## src/rtl/clk_edge_monitor.sv

```systemverilog
// Synchronises a slow divider-generated clock into clk, emits rise/fall enable ticks,
// measures the rise-to-rise period and tracks frequency lock and loss of the slow clock.
module clk_edge_monitor #(
  parameter int CNT_W      = 8,
  parameter int EXP_PERIOD = 32,
  parameter int TOL        = 1,
  parameter int LOCK_N     = 4,
  parameter int TIMEOUT    = 64
) (
  input  logic             clk,
  input  logic             rst,
  input  logic             en,
  input  logic             slow_in,
  output logic             rise_tick,
  output logic             fall_tick,
  output logic [CNT_W-1:0] period,
  output logic             period_valid,
  output logic             locked,
  output logic             timeout,
  output logic [7:0]       err_count
);

  typedef enum logic [1:0] {IDLE, ARMED, LOCKED} state_t;

  localparam int MW = $clog2(LOCK_N + 1);
  localparam logic [CNT_W-1:0] CNT_MAX = '1;
  localparam logic [CNT_W-1:0] TO_THR  = CNT_W'(TIMEOUT - 1);

  state_t           state;
  logic             s1, s2, s3;
  logic [CNT_W-1:0] cnt;
  logic [CNT_W-1:0] meas;
  logic [31:0]      meas_w;
  logic [MW-1:0]    match;
  logic [MW-1:0]    match_inc;
  logic             period_ok;

  assign rise_tick = s2 & ~s3;
  assign fall_tick = ~s2 & s3;

  // Measured period is cnt+1 because cnt restarts at zero in the cycle after a tick.
  assign meas      = (cnt == CNT_MAX) ? CNT_MAX : cnt + CNT_W'(1);
  assign meas_w    = 32'(meas);
  assign period_ok = (meas_w + 32'(TOL) >= 32'(EXP_PERIOD)) &&
                     (meas_w <= 32'(EXP_PERIOD + TOL));
  assign match_inc = (match >= MW'(LOCK_N)) ? MW'(LOCK_N) : match + MW'(1);

  always_ff @(posedge clk) begin
    if (rst) begin
      s1           <= 1'b0;
      s2           <= 1'b0;
      s3           <= 1'b0;
      cnt          <= '0;
      match        <= '0;
      state        <= IDLE;
      period       <= '0;
      period_valid <= 1'b0;
      locked       <= 1'b0;
      timeout      <= 1'b0;
      err_count    <= '0;
    end else begin
      s1           <= slow_in;
      s2           <= s1;
      s3           <= s2;
      period_valid <= 1'b0;
      if (!en) begin
        state  <= IDLE;
        locked <= 1'b0;
        cnt    <= '0;
        match  <= '0;
      end else begin
        case (state)
          IDLE: begin
            if (rise_tick) begin
              state <= ARMED;
              cnt   <= '0;
              match <= '0;
            end
          end
          default: begin
            if (rise_tick) begin
              cnt          <= '0;
              period       <= meas;
              period_valid <= 1'b1;
              timeout      <= 1'b0;
              if (period_ok) begin
                match <= match_inc;
                if (match_inc == MW'(LOCK_N)) begin
                  state  <= LOCKED;
                  locked <= 1'b1;
                end
              end else begin
                match  <= '0;
                state  <= ARMED;
                locked <= 1'b0;
                if (state == LOCKED && err_count != 8'hFF)
                  err_count <= err_count + 8'd1;
              end
            end else if (cnt == TO_THR) begin
              // Loss of the slow clock: drop back and wait for a fresh arming edge.
              timeout <= 1'b1;
              state   <= IDLE;
              locked  <= 1'b0;
              match   <= '0;
              cnt     <= '0;
            end else if (cnt != CNT_MAX) begin
              cnt <= cnt + CNT_W'(1);
            end
          end
        endcase
      end
    end
  end

endmodule

```

## config.mk

```make
export PLATFORM = asap7
export DESIGN_NAME = clk_edge_monitor
export DESIGN_NICKNAME = d
export VERILOG_FILES = /design/src/rtl/clk_edge_monitor.sv
export SDC_FILE = /design/constraint.sdc
export NUM_CORES = 1
export LEC_CHECK = 0
export ABC_AREA = 1
export BUFFER_PORTS_ARGS = -buffer_cell BUFx2_ASAP7_75t_R
export CAP_MARGIN = 10
export CELL_PAD_IN_SITES_DETAIL_PLACEMENT = 2
export CELL_PAD_IN_SITES_GLOBAL_PLACEMENT = 2
export CORE_MARGIN = 3
export CORE_UTILIZATION = 41
export CORNER = BC
export CTS_CLUSTER_DIAMETER = 5
export DETAILED_ROUTE_END_ITERATION = 8
export HOLD_SLACK_MARGIN = 2.0
export PLACE_DENSITY_LB_ADDON = 0.1
export RECOVER_POWER = 50
export SETUP_SLACK_MARGIN = 2.0
export SLEW_MARGIN = 15
export SYNTH_ARGS = -nofsm -noshare
export SYNTH_HDL_FRONTEND = slang
export SYNTH_SLANG_ARGS = --single-unit
export TNS_END_PERCENT = 20
```

## constraint.sdc

```tcl
# times in ps, capacitances in fF
create_clock -name clk -period 460 [get_ports clk]
set_input_delay 0 -clock clk [delete_from_list [all_inputs] [get_ports clk]]
set_output_delay 0 -clock clk [all_outputs]
set_load 0.5 [all_outputs]
```

## asap7_excerpts/config.mk

```make
# From asap7/config.mk (excerpt)
# The design's config.mk overrides what is set with ?=.
export DONT_USE_CELLS          = *x1p*_ASAP7* *xp*_ASAP7*
export DONT_USE_CELLS          += SDF* ICG*
export IO_PLACER_H             ?= M4
export IO_PLACER_V             ?= M5
export PLACE_DENSITY ?= 0.60
export MIN_ROUTING_LAYER       ?= M2
export MIN_CLK_ROUTING_LAYER   ?= M4
export MAX_ROUTING_LAYER       ?= M7
```

## asap7_excerpts/tech.lef

```lef
# From asap7/lef/asap7_tech_1x_201209.lef (excerpt)
LAYER M1
  TYPE ROUTING ;
  DIRECTION VERTICAL ;
  PITCH 0.036 ;
  WIDTH 0.018 ;
END M1
LAYER M2
  TYPE ROUTING ;
  DIRECTION HORIZONTAL ;
  WIDTH 0.018 ;
  PITCH 0.045 0.036 ;
END M2
LAYER M3
  TYPE ROUTING ;
  DIRECTION VERTICAL ;
  PITCH 0.036 ;
  WIDTH 0.018 ;
END M3
LAYER M4
  TYPE ROUTING ;
  DIRECTION HORIZONTAL ;
  PITCH 0.048 ;
  WIDTH 0.024 ;
END M4
LAYER M5
  TYPE ROUTING ;
  DIRECTION VERTICAL ;
  PITCH 0.048 ;
  WIDTH 0.024 ;
END M5
LAYER M6
  TYPE ROUTING ;
  DIRECTION HORIZONTAL ;
  PITCH 0.064 ;
  WIDTH 0.032 ;
END M6
LAYER M7
  TYPE ROUTING ;
  DIRECTION VERTICAL ;
  PITCH 0.064 ;
  WIDTH 0.032 ;
  TYPE ROUTING ;
  DIRECTION VERTICAL ;
END M7
# From asap7/lef/asap7sc7p5t_28_R_1x_220121a.lef (excerpt)
SITE asap7sc7p5t
  CLASS CORE ;
  SIZE 0.054 BY 0.270 ;
END asap7sc7p5t
```

## asap7_excerpts/setRC.tcl

```tcl
# From asap7/setRC.tcl (excerpt)
# kohm/um and fF/um, for estimates until the routed wires are extracted.
set_layer_rc -layer M2 -resistance 4.62311E-02 -capacitance 1.84542E-01
set_layer_rc -layer M3 -resistance 3.63251E-02 -capacitance 1.53955E-01
set_layer_rc -layer M4 -resistance 2.03083E-02 -capacitance 1.89434E-01
set_layer_rc -layer M5 -resistance 1.93005E-02 -capacitance 1.71593E-01
set_layer_rc -layer M6 -resistance 1.18619E-02 -capacitance 1.76146E-01
set_layer_rc -layer M7 -resistance 1.25311E-02 -capacitance 1.47030E-01
set_wire_rc -signal -resistance 3.23151E-02 -capacitance 1.73323E-01
set_wire_rc -clock -resistance 5.13971E-02 -capacitance 1.44549E-01
```

## asap7_excerpts/cells.lib

```liberty
/* Parts of the Liberty data used for synthesis and timing (excerpt, values as in the source). It
   holds, for a selection of cell families, the type with the most instances after synthesis. Some
   cells of the worst setup path after synthesis are included. Some of that path's arcs have their
   delay table, with only the index points near the path's slews and loads. Units and nominal
   conditions, the same in each file, are given once. Other cells, attributes and tables are
   omitted. */
/* asap7/lib/NLDM/asap7sc7p5t_AO_RVT_FF_nldm_211120.lib.gz */
library (asap7sc7p5t_AO_RVT_FF_nldm_211120) {
  delay_model : table_lookup;
  capacitive_load_unit (1,ff);
  leakage_power_unit : "1pW";
  time_unit : "1ps";
  voltage_unit : "1V";
  input_threshold_pct_fall : 50;
  input_threshold_pct_rise : 50;
  nom_temperature : 0;
  nom_voltage : 0.77;
  output_threshold_pct_fall : 50;
  output_threshold_pct_rise : 50;
  slew_lower_threshold_pct_fall : 10;
  slew_lower_threshold_pct_rise : 10;
  slew_upper_threshold_pct_fall : 90;
  slew_upper_threshold_pct_rise : 90;
  operating_conditions (PVT_0P77V_0C) {
    process : 1;
    temperature : 0;
    voltage : 0.77;
  }
  lu_table_template (delay_template_7x7_x1) {
    variable_1 : input_net_transition;
    variable_2 : total_output_net_capacitance;
  }
  cell (AO21x1_ASAP7_75t_R) {
    area : 0.08748;
    pin (Y) {
      direction : output;
      function : "(A1 * A2) + (B)";
      max_capacitance : 46.08;
      timing () {
        related_pin : "A1";
        timing_sense : positive_unate;
        timing_type : combinational;
        cell_rise (delay_template_7x7_x1) {
          index_1 ("10, 20");
          index_2 ("0.72, 1.44, 2.88");
          values ( \
            "13.1817, 15.4555, 19.5162", \
            "14.6324, 16.9478, 21.0517" \
          );
        }
      }
    }
    pin (A1) {
      direction : input;
      capacitance : 0.620008;
    }
    pin (A2) {
      direction : input;
      capacitance : 0.634173;
    }
    pin (B) {
      direction : input;
      capacitance : 0.634463;
    }
  }
}
/* asap7/lib/NLDM/asap7sc7p5t_INVBUF_RVT_FF_nldm_220122.lib.gz */
library (asap7sc7p5t_INVBUF_RVT_FF_nldm_211120) {
  lu_table_template (delay_template_7x7_x1) {
    variable_1 : input_net_transition;
    variable_2 : total_output_net_capacitance;
  }
  cell (BUFx4f_ASAP7_75t_R) {
    area : 0.11664;
    pin (Y) {
      direction : output;
      function : "A";
      max_capacitance : 184.32;
      timing () {
        related_pin : "A";
        timing_sense : positive_unate;
        timing_type : combinational;
        cell_rise (delay_template_7x7_x1) {
          index_1 ("5, 10, 20, 40");
          index_2 ("5.76, 11.52");
          values ( \
            "14.6753, 18.7598", \
            "16.171, 20.2855", \
            "18.815, 22.9114", \
            "22.4149, 26.6022" \
          );
        }
      }
    }
    pin (A) {
      direction : input;
      capacitance : 1.08995;
    }
  }
  cell (INVx1_ASAP7_75t_R) {
    area : 0.04374;
    leakage_power () {
      value : 32.6162;
    }
    pin (Y) {
      direction : output;
      function : "!A";
      max_capacitance : 46.08;
    }
    pin (A) {
      direction : input;
      capacitance : 0.683716;
    }
  }
}
/* asap7/lib/NLDM/asap7sc7p5t_OA_RVT_FF_nldm_211120.lib.gz */
library (asap7sc7p5t_OA_RVT_FF_nldm_211120) {
  cell (OA21x2_ASAP7_75t_R) {
    area : 0.10206;
    leakage_power () {
      value : 118.393;
    }
    pin (Y) {
      direction : output;
      function : "(A1 * B) + (A2 * B)";
      max_capacitance : 92.16;
    }
    pin (A1) {
      direction : input;
      capacitance : 0.618357;
    }
    pin (A2) {
      direction : input;
      capacitance : 0.64849;
    }
    pin (B) {
      direction : input;
      capacitance : 0.636321;
    }
  }
}
/* asap7/lib/NLDM/asap7sc7p5t_SIMPLE_RVT_FF_nldm_211120.lib.gz */
library (asap7sc7p5t_SIMPLE_RVT_FF_nldm_250407) {
  lu_table_template (delay_template_7x7) {
    variable_1 : input_net_transition;
    variable_2 : total_output_net_capacitance;
  }
  cell (AND2x2_ASAP7_75t_R) {
    area : 0.08748;
    pin (Y) {
      direction : output;
      function : "(A * B)";
      max_capacitance : 92.16;
      timing () {
        related_pin : "A";
        timing_sense : positive_unate;
        timing_type : combinational;
        cell_fall (delay_template_7x7) {
          index_1 ("10, 20");
          index_2 ("1.44, 2.88");
          values ( \
            "16.4898, 18.7461", \
            "19.8157, 22.0731" \
          );
        }
      }
    }
    pin (A) {
      direction : input;
      capacitance : 0.565527;
    }
    pin (B) {
      direction : input;
      capacitance : 0.577011;
    }
  }
  cell (NAND2x1_ASAP7_75t_R) {
    area : 0.08748;
    pin (Y) {
      direction : output;
      function : "(!A) + (!B)";
      max_capacitance : 46.08;
      timing () {
        related_pin : "B";
        timing_sense : negative_unate;
        timing_type : combinational;
        cell_rise (delay_template_7x7) {
          index_1 ("5, 10");
          index_2 ("2.88, 5.76");
          values ( \
            "12.2772, 19.9626", \
            "13.8902, 21.6295" \
          );
        }
      }
    }
    pin (A) {
      direction : input;
      capacitance : 1.07898;
    }
    pin (B) {
      direction : input;
      capacitance : 1.08055;
    }
  }
  cell (NOR2x1_ASAP7_75t_R) {
    area : 0.08748;
    cell_leakage_power : 45.8729;
    leakage_power () {
      value : 45.8729;
    }
    pin (Y) {
      direction : output;
      function : "(!A * !B)";
      max_capacitance : 46.08;
      timing () {
        related_pin : "A";
        timing_sense : negative_unate;
        timing_type : combinational;
        cell_fall (delay_template_7x7) {
          index_1 ("20, 40");
          index_2 ("1.44, 2.88");
          values ( \
            "13.0528, 16.8839", \
            "16.8677, 21.8466" \
          );
        }
      }
      timing () {
        related_pin : "B";
        timing_sense : negative_unate;
        timing_type : combinational;
        cell_fall (delay_template_7x7) {
          index_1 ("20, 40");
          index_2 ("2.88, 5.76");
          values ( \
            "15.6103, 22.5113", \
            "20.0074, 28.5541" \
          );
        }
      }
    }
    pin (A) {
      direction : input;
      capacitance : 1.08944;
    }
    pin (B) {
      direction : input;
      capacitance : 1.10419;
    }
  }
}
/* asap7/lib/NLDM/asap7sc7p5t_SEQ_RVT_FF_nldm_220123.lib */
library (asap7sc7p5t_SEQ_RVT_FF_nldm_220123) {
  lu_table_template (delay_template_7x7) {
    variable_1 : input_net_transition;
    variable_2 : total_output_net_capacitance;
  }
  cell (DFFHQNx1_ASAP7_75t_R) {
    area : 0.2916;
    leakage_power () {
      value : 150.698;
    }
    pin (QN) {
      direction : output;
      function : "IQN";
      max_capacitance : 46.08;
      timing () {
        related_pin : "CLK";
        timing_sense : non_unate;
        timing_type : rising_edge;
        cell_rise (delay_template_7x7) {
          index_1 ("5, 10");
          index_2 ("1.44, 2.88, 5.76");
          values ( \
            "37.0862, 42.5329, 51.6495", \
            "38.6193, 44.0722, 53.2093" \
          );
        }
      }
    }
    pin (CLK) {
      direction : input;
      capacitance : 0.52201;
    }
    pin (D) {
      direction : input;
      capacitance : 0.62135;
    }
    ff (IQN,IQNN) {
      clocked_on : "CLK";
      next_state : "!D";
    }
  }
}
```

-- Word level (Yosys, flattened, before mapping)
Cells that the tools add are included.
W data, S select, Z words.
- bits of input ports: 4
- logic and storage cells: 73
- output and inout bits: 21
- bits in registers: 35
- reduce and logical (&&, ||, !) cells: 14
- eq/ne operators: 9
- order comparisons: 3
- multiplexer cells: 25
- add/sub/neg operators: 4
- bitwise gates (word level): 7
- operators with widths (operator ; number):
    $mux W8 ; 6
    $mux W3 ; 6
    $add A8 B1 Y8 const B ; 2
    $ne A8 B8 Y1 const B ; 2
    $mux W2 ; 6
    $reduce_and A3 Y1 ; 4
    $add A8 B1 Y9 const B ; 1
    $ge A9 B6 Y1 const B ; 1
    $eq A8 B6 Y1 const B ; 1
    $eq A8 B8 Y1 const B ; 1
    $le A8 B6 Y1 const B ; 1
    $mux W1 ; 7
    $not A1 Y1 ; 5
    $reduce_and A5 Y1 ; 1
    $ne A4 B2 Y1 const B ; 1
    $reduce_and A2 Y1 ; 2
    $add A3 B1 Y3 const B ; 1
    $eq A3 B3 Y1 const B ; 1
    $ge A3 B3 Y1 const B ; 1
    $ne A3 B2 Y1 const B ; 1
    $reduce_bool A3 Y1 ; 1
    $reduce_or A3 Y1 ; 1
    $and A1 B1 Y1 ; 2
    $eq A2 B2 Y1 const B ; 1
    5 further kinds ; 6

-- Logic depth before layout (Yosys ltp)
- depth after elaboration: 8
- mapped depth: 10
- mapped depth without buffers: 9

-- Worst setup path after synthesis
OpenSTA, ideal clock, no wires.
- kind: register -> register
- start point: reg err_count[0]
- end point: reg err_count[0]
- clock period less this slack: 185.0 ps
- cell stages (with the launch flop): 9
- data required time: 448.5 ps
- slack: 275.0 ps
- setup time: 11.5 ps
- arrival time: 173.4 ps
- buffers on the path: 1
- cell sequence: DFFHQNx1 > NOR2x1 > AND2x2 > NAND2x1 > NOR2x1 > AOI21x1 > BUFx4f > AO21x1 > AOI21x1
- word-level cells in the longest chain between the ends: 3
- elaborated cells on any way between the ends: 4
- those cells by class: add/sub: 1; eq/ne: 1; reduce/logical: 2
- RTL lines (what ; line ; RTL):
    start, declared ; 20 ; output logic [7:0] err_count
    start signal, assigned ; 97 ; err_count <= err_count + 8'd1;
    parallel branches: the longest is 3 deep, another holds $add A8 B1 Y8 ; - ;
Parallel ways; which one is timed is not known.
A chain may end at the register's enable or synchronous reset.

-- Worst setup path in the final report
- start point: reg cnt[2]
- end point: reg err_count[7]
- word-level cells in the longest chain between the ends: 7
- elaborated cells on any way between the ends: 9
- those cells by class: add/sub: 2; order compare: 2; eq/ne: 1; mux: 1; bitwise: 1; reduce/logical: 2
- RTL lines (what ; line ; RTL):
    start, declared ; 31 ; logic [CNT_W-1:0] cnt;
    start signal, assigned ; 107 ; cnt <= cnt + CNT_W'(1);
    $add A8 B1 Y8 or $eq A8 B8 Y1 (tied branches) ; 42 ; assign meas = (cnt == CNT_MAX) ? CNT_MAX : cnt + CNT_W'(1);
    $mux W8 (*) ; 42 ;
    $add A8 B1 Y9 ; 44 ; assign period_ok = (meas_w + 32'(TOL) >= 32'(EXP_PERIOD)) &&
    $ge A9 B6 Y1 ; 44 ;
    $logic_and A1 B1 Y1 (*) ; 44 ;
    $not A1 Y1 (no source line) (*) ; - ;
    $reduce_and A5 Y1 (no source line) (*) ; - ;
Mark *: on every way between the ends. The rest lies on a longest branch, timed or not.

-- Use of the excerpt's cells after synthesis
- instances and area (library cell ; number ; area (sq um)):
    INVx1 ; 43 ; 1.881
    DFFHQNx1 ; 35 ; 10.206
    NOR2x1 ; 25 ; 2.187
    OA21x2 ; 22 ; 2.245
    NAND2x1 ; 16 ; 1.400
    AND2x2 ; 11 ; 0.962
    AO21x1 ; 11 ; 0.962
    BUFx4f ; 1 ; 0.117
    other types (21) ; 66 ; 8.486
    total ; 230 ; 28.446

-- Worst setup path after synthesis, arc by arc
OpenSTA, ideal clock, no wires.
- kind: register -> register
- launch clock arrival: 0.0 ps
- arc by arc (library cell ; arc ; edge in and out ; input transition (ps) ; fanout ; load (fF) ; cell delay (ps) ; output arrival (ps)):
    DFFHQNx1 ; CLK to QN ; rise to rise ; 0.0 ; 5 ; 4.62 ; 46.5 ; 46.5
    NOR2x1 ; A to Y ; rise to fall ; 35.6 ; 2 ; 1.55 ; 16.4 ; 62.9
    AND2x2 ; A to Y ; fall to fall ; 18.2 ; 2 ; 2.08 ; 20.2 ; 83.1
    NAND2x1 ; B to Y ; fall to rise ; 8.9 ; 3 ; 3.13 ; 14.2 ; 97.3
    NOR2x1 ; B to Y ; rise to fall ; 24.9 ; 3 ; 2.90 ; 16.8 ; 114.0
    AOI21x1 ; A1 to Y ; fall to rise ; 20.0 ; 3 ; 2.33 ; 14.5 ; 128.5
    BUFx4f ; A to Y ; rise to rise ; 19.7 ; 10 ; 10.94 ; 22.4 ; 151.0
    AO21x1 ; A1 to Y ; rise to rise ; 19.6 ; 1 ; 1.09 ; 15.8 ; 166.7
    AOI21x1 ; A2 to Y ; rise to fall ; 10.3 ; 1 ; 0.62 ; 6.7 ; 173.4
- arrival time: 173.4 ps
- data required time: 448.5 ps
- slack: 275.0 ps

==> run summary <==
worst-case clock buffer depth -> 2
Slew headroom -> 68.82%
most frequent cell after synthesis -> INVx1
Synth area leaders -> DFFHQNx1, OA21x2, NOR2x1
most frequent cells after synthesis -> INVx1, DFFHQNx1, NOR2x1, OA21x2, NAND2x1
slowest library cell on the worst path -> DFFHQNx1
Main synth FF type -> DFFHQNx1
switching share of power -> 22.68%
Setup Viol. Count Final -> 0
Clock Skews -> 3.340 ps
cell family with most CP delay -> simple AND/OR/NAND/NOR gates
CP Launch Type -> register
fin nets -> 266
fin crit share -> 49.70%
CP cell instances -> NOR2x1 -> NAND2x1 -> AOI21x1 -> NAND2x1 -> AND2x2 -> NAND2x1 -> OA21x2 -> NOR2x1
Iter 0 DRT Violations -> 13
CTS Buf Count -> 5
Die Y -> 14.33 µm
clock power share -> 37.0%
drt pass-1 iters -> 2
Critical Path Max Stage Delay -> 60 ps
FP Rows -> 29
Antenna Cells -> 0
Critical Setup Path Class -> reg -> reg
outcome -> finished clean
GRT overflow -> 0
final core utilization -> 49.92%
Pleak -> 0.01984 µW
crit path max fanout -> 14
via/cell ratio -> 5.738
fin crit period -> 228.6 ps
RSZ-0062 raised after global routing -> false
number of buffers and inverters on the critical path -> 0
Worst Hold Class -> in -> reg
multi-input logic area -> 15.21 µm²
dpl cells -> 304
Reg clk slew, reported paths -> 24 ps
# DRC -> 0
ANT nets after route -> 0
hpwl dp -> 459.9 µm
Max-Cap Viols -> 0
Tightest Pin Transition -> 99.78 ps
die area -> 205.3 µm²
Synth Register Bits -> 35
gr usage total -> 3.545%
Yosys top cell area share -> 35.88%
worst path arrival time -> 258 ps
root buf cell -> BUFx2
vias in the first global route -> 1869
Synth Warn # -> 1
post-synthesis sequential area ratio -> 35.88%
worst skew pair latency -> 38 ps
Via Count -> 1836
Yosys top cell by area -> DFFHQNx1
crit end category -> register
register area -> 10.21 µm²
Highest Clock Rate -> 4375 MHz
# Post-CTS Setup Buffers -> 0
Mapped Area -> 28.45 µm²
Synth cell types -> 29
Port Buf Inserts -> 24
Synth Net Count -> 234
hold depth -> 5
Post-synth ARST share -> 0%
CTS tree -> built
Initial Utilization -> 43.97%
Wirelength per Cell -> 1.828 µm
cell depth of the worst setup path -> 8
IR drop worst, VDD -> 1.664 mV
global-route wire length before repair -> 954 µm
Area Growth Syn to Fin -> 13.53%
Sink Count -> 35
largest net degree at the start of global routing -> 15
Comb pwr share -> 4.7%
Final GP Congestion -> 0.5135
Setup TNS Final -> 0 ps
Core Region -> 64.69 µm²
final-layout fill cell count -> 450
share of layout cells above drive strength 1 -> 33.97%
# resized after CTS -> 0
max-slew violations -> 0
Hold Fails Final Rpt -> 0
non-filler instance count after layout -> 320
depth of the CTS H-tree -> 2
drt total wl -> 585 µm
register share of total power -> 58.3%
WP data required -> 489 ps
Mean Syn Cell Area -> 0.1237 µm²
Internal -> 151.8 µW
net switching power figure -> 44.51 µW
R2R cell count -> 8
Mapped Cells -> 230
width of the chip -> 14.33 µm
Cell Pwr Density -> 6078 nW/µm²
crit-path most repeated cell -> NAND2x1
I/O pin total -> 25
[power groups by stage]
stage / combinational [µW] / sequential, µW / clock [µW]
finish: 9.16 / 114 / 72.7
CTS: 9.37 / 115 / 74.3
detailed placement: 7.81 / 119 / 0
floorplan: 6.26 / 119 / 0
global placement: 7.85 / 119 / 0
global route: 9.73 / 115 / 77.3
[final timing paths]
| kind | slack [ps] | end | startpoint |
|---|---|---|---|
| setup reg to reg | 231 | err_count[7] | cnt[2] |
| hold reg to reg | 36 | s2 | s1 |
| hold / removal | 4 | err_count[6] | rst |
| setup / recovery | 231 | err_count[7] | cnt[2] |
[what timing repair did]
action,4_1_cts,5_1_grt
endpoints found under the setup margin,0,0
hold endpoints to repair,14,0
hold buffers,9,0
[per-layer routing]
| metal | routed length (µm) | track usage [%] | vias up |
|---|---|---|---|
| M1 | - | - | 779 |
| M2 | 262 | 7.812 | 991 |
| M4 | 25 | 1.244 | 26 |
| M7 | 0 | 0 | - |
| M5 | 18 | 1.053 | 0 |
| M3 | 279 | 7.014 | 40 |
| M6 | 0 | 0 | 0 |
[metrics by stage]
stage	hold slack [ps]	total power (µW)	area, µm²	setup WS (ps)
global placement	13.87	127.1	31.13	231.3
floorplan	-3.318	125.4	28.45	275.0
finish	3.931	196.3	32.29	231.4
detailed placement	14.27	127.1	31.13	229.1
global route	4.558	201.6	32.29	218.7
CTS	3.198	198.2	32.50	231.6
[logic make-up after synthesis]
group	count (synthesis)	share of synthesized area (%)
xor+xnor	8	4.511
flops	35	35.88
buf+inv	54	9.995
simple gates	75	27.27
compound gates	58	22.35
[cells in the final DEF, fill, tap and decap left out]
master	netlist	final
BUFx4f	1	1
XOR2x2	7	7
BUFx12	0	1
NOR3x1	1	1
AO21x1	11	11
OR2x2	1	1
NOR2x1	25	27
AND4x1	2	2
OA21x2	22	22
OR4x1	1	1
OAI21x1	7	7
AND2x2	11	12
NAND2x1	16	16
BUFx2	2	38
XNOR2x2	1	1
INVx4	1	1
AOI211x1	1	1
AND3x1	1	2
NAND3x1	9	9
INVx1	43	44
DFFHQNx1	35	35
NOR2x2	5	3
INVx2	2	1
NAND2x2	1	1
AOI21x1	15	15
AOI221x1	2	2
[final cells by class]
class                      count  area share (%)
multi-input combinational    141           47.09
timing repair buffer          33           7.449
sequential                    35           31.60
inverter                      46           6.411
tap                           58           5.237
clock buffer                   7           2.212
[flip-flops by register name (all words and copies together), names as in the netlist]
register,flops
s1,1
period,8
timeout,1
err_count,8
match,3
s2,1
locked,1
period_valid,1
s3,1
state,2
cnt,8
[tightest hold or removal path: stages]
cell,delay (ps)
BUFx2,10
BUFx2,11
BUFx2,16
AO21x1,12
NOR2x1,6
Power figures use the tool's default switching activity.
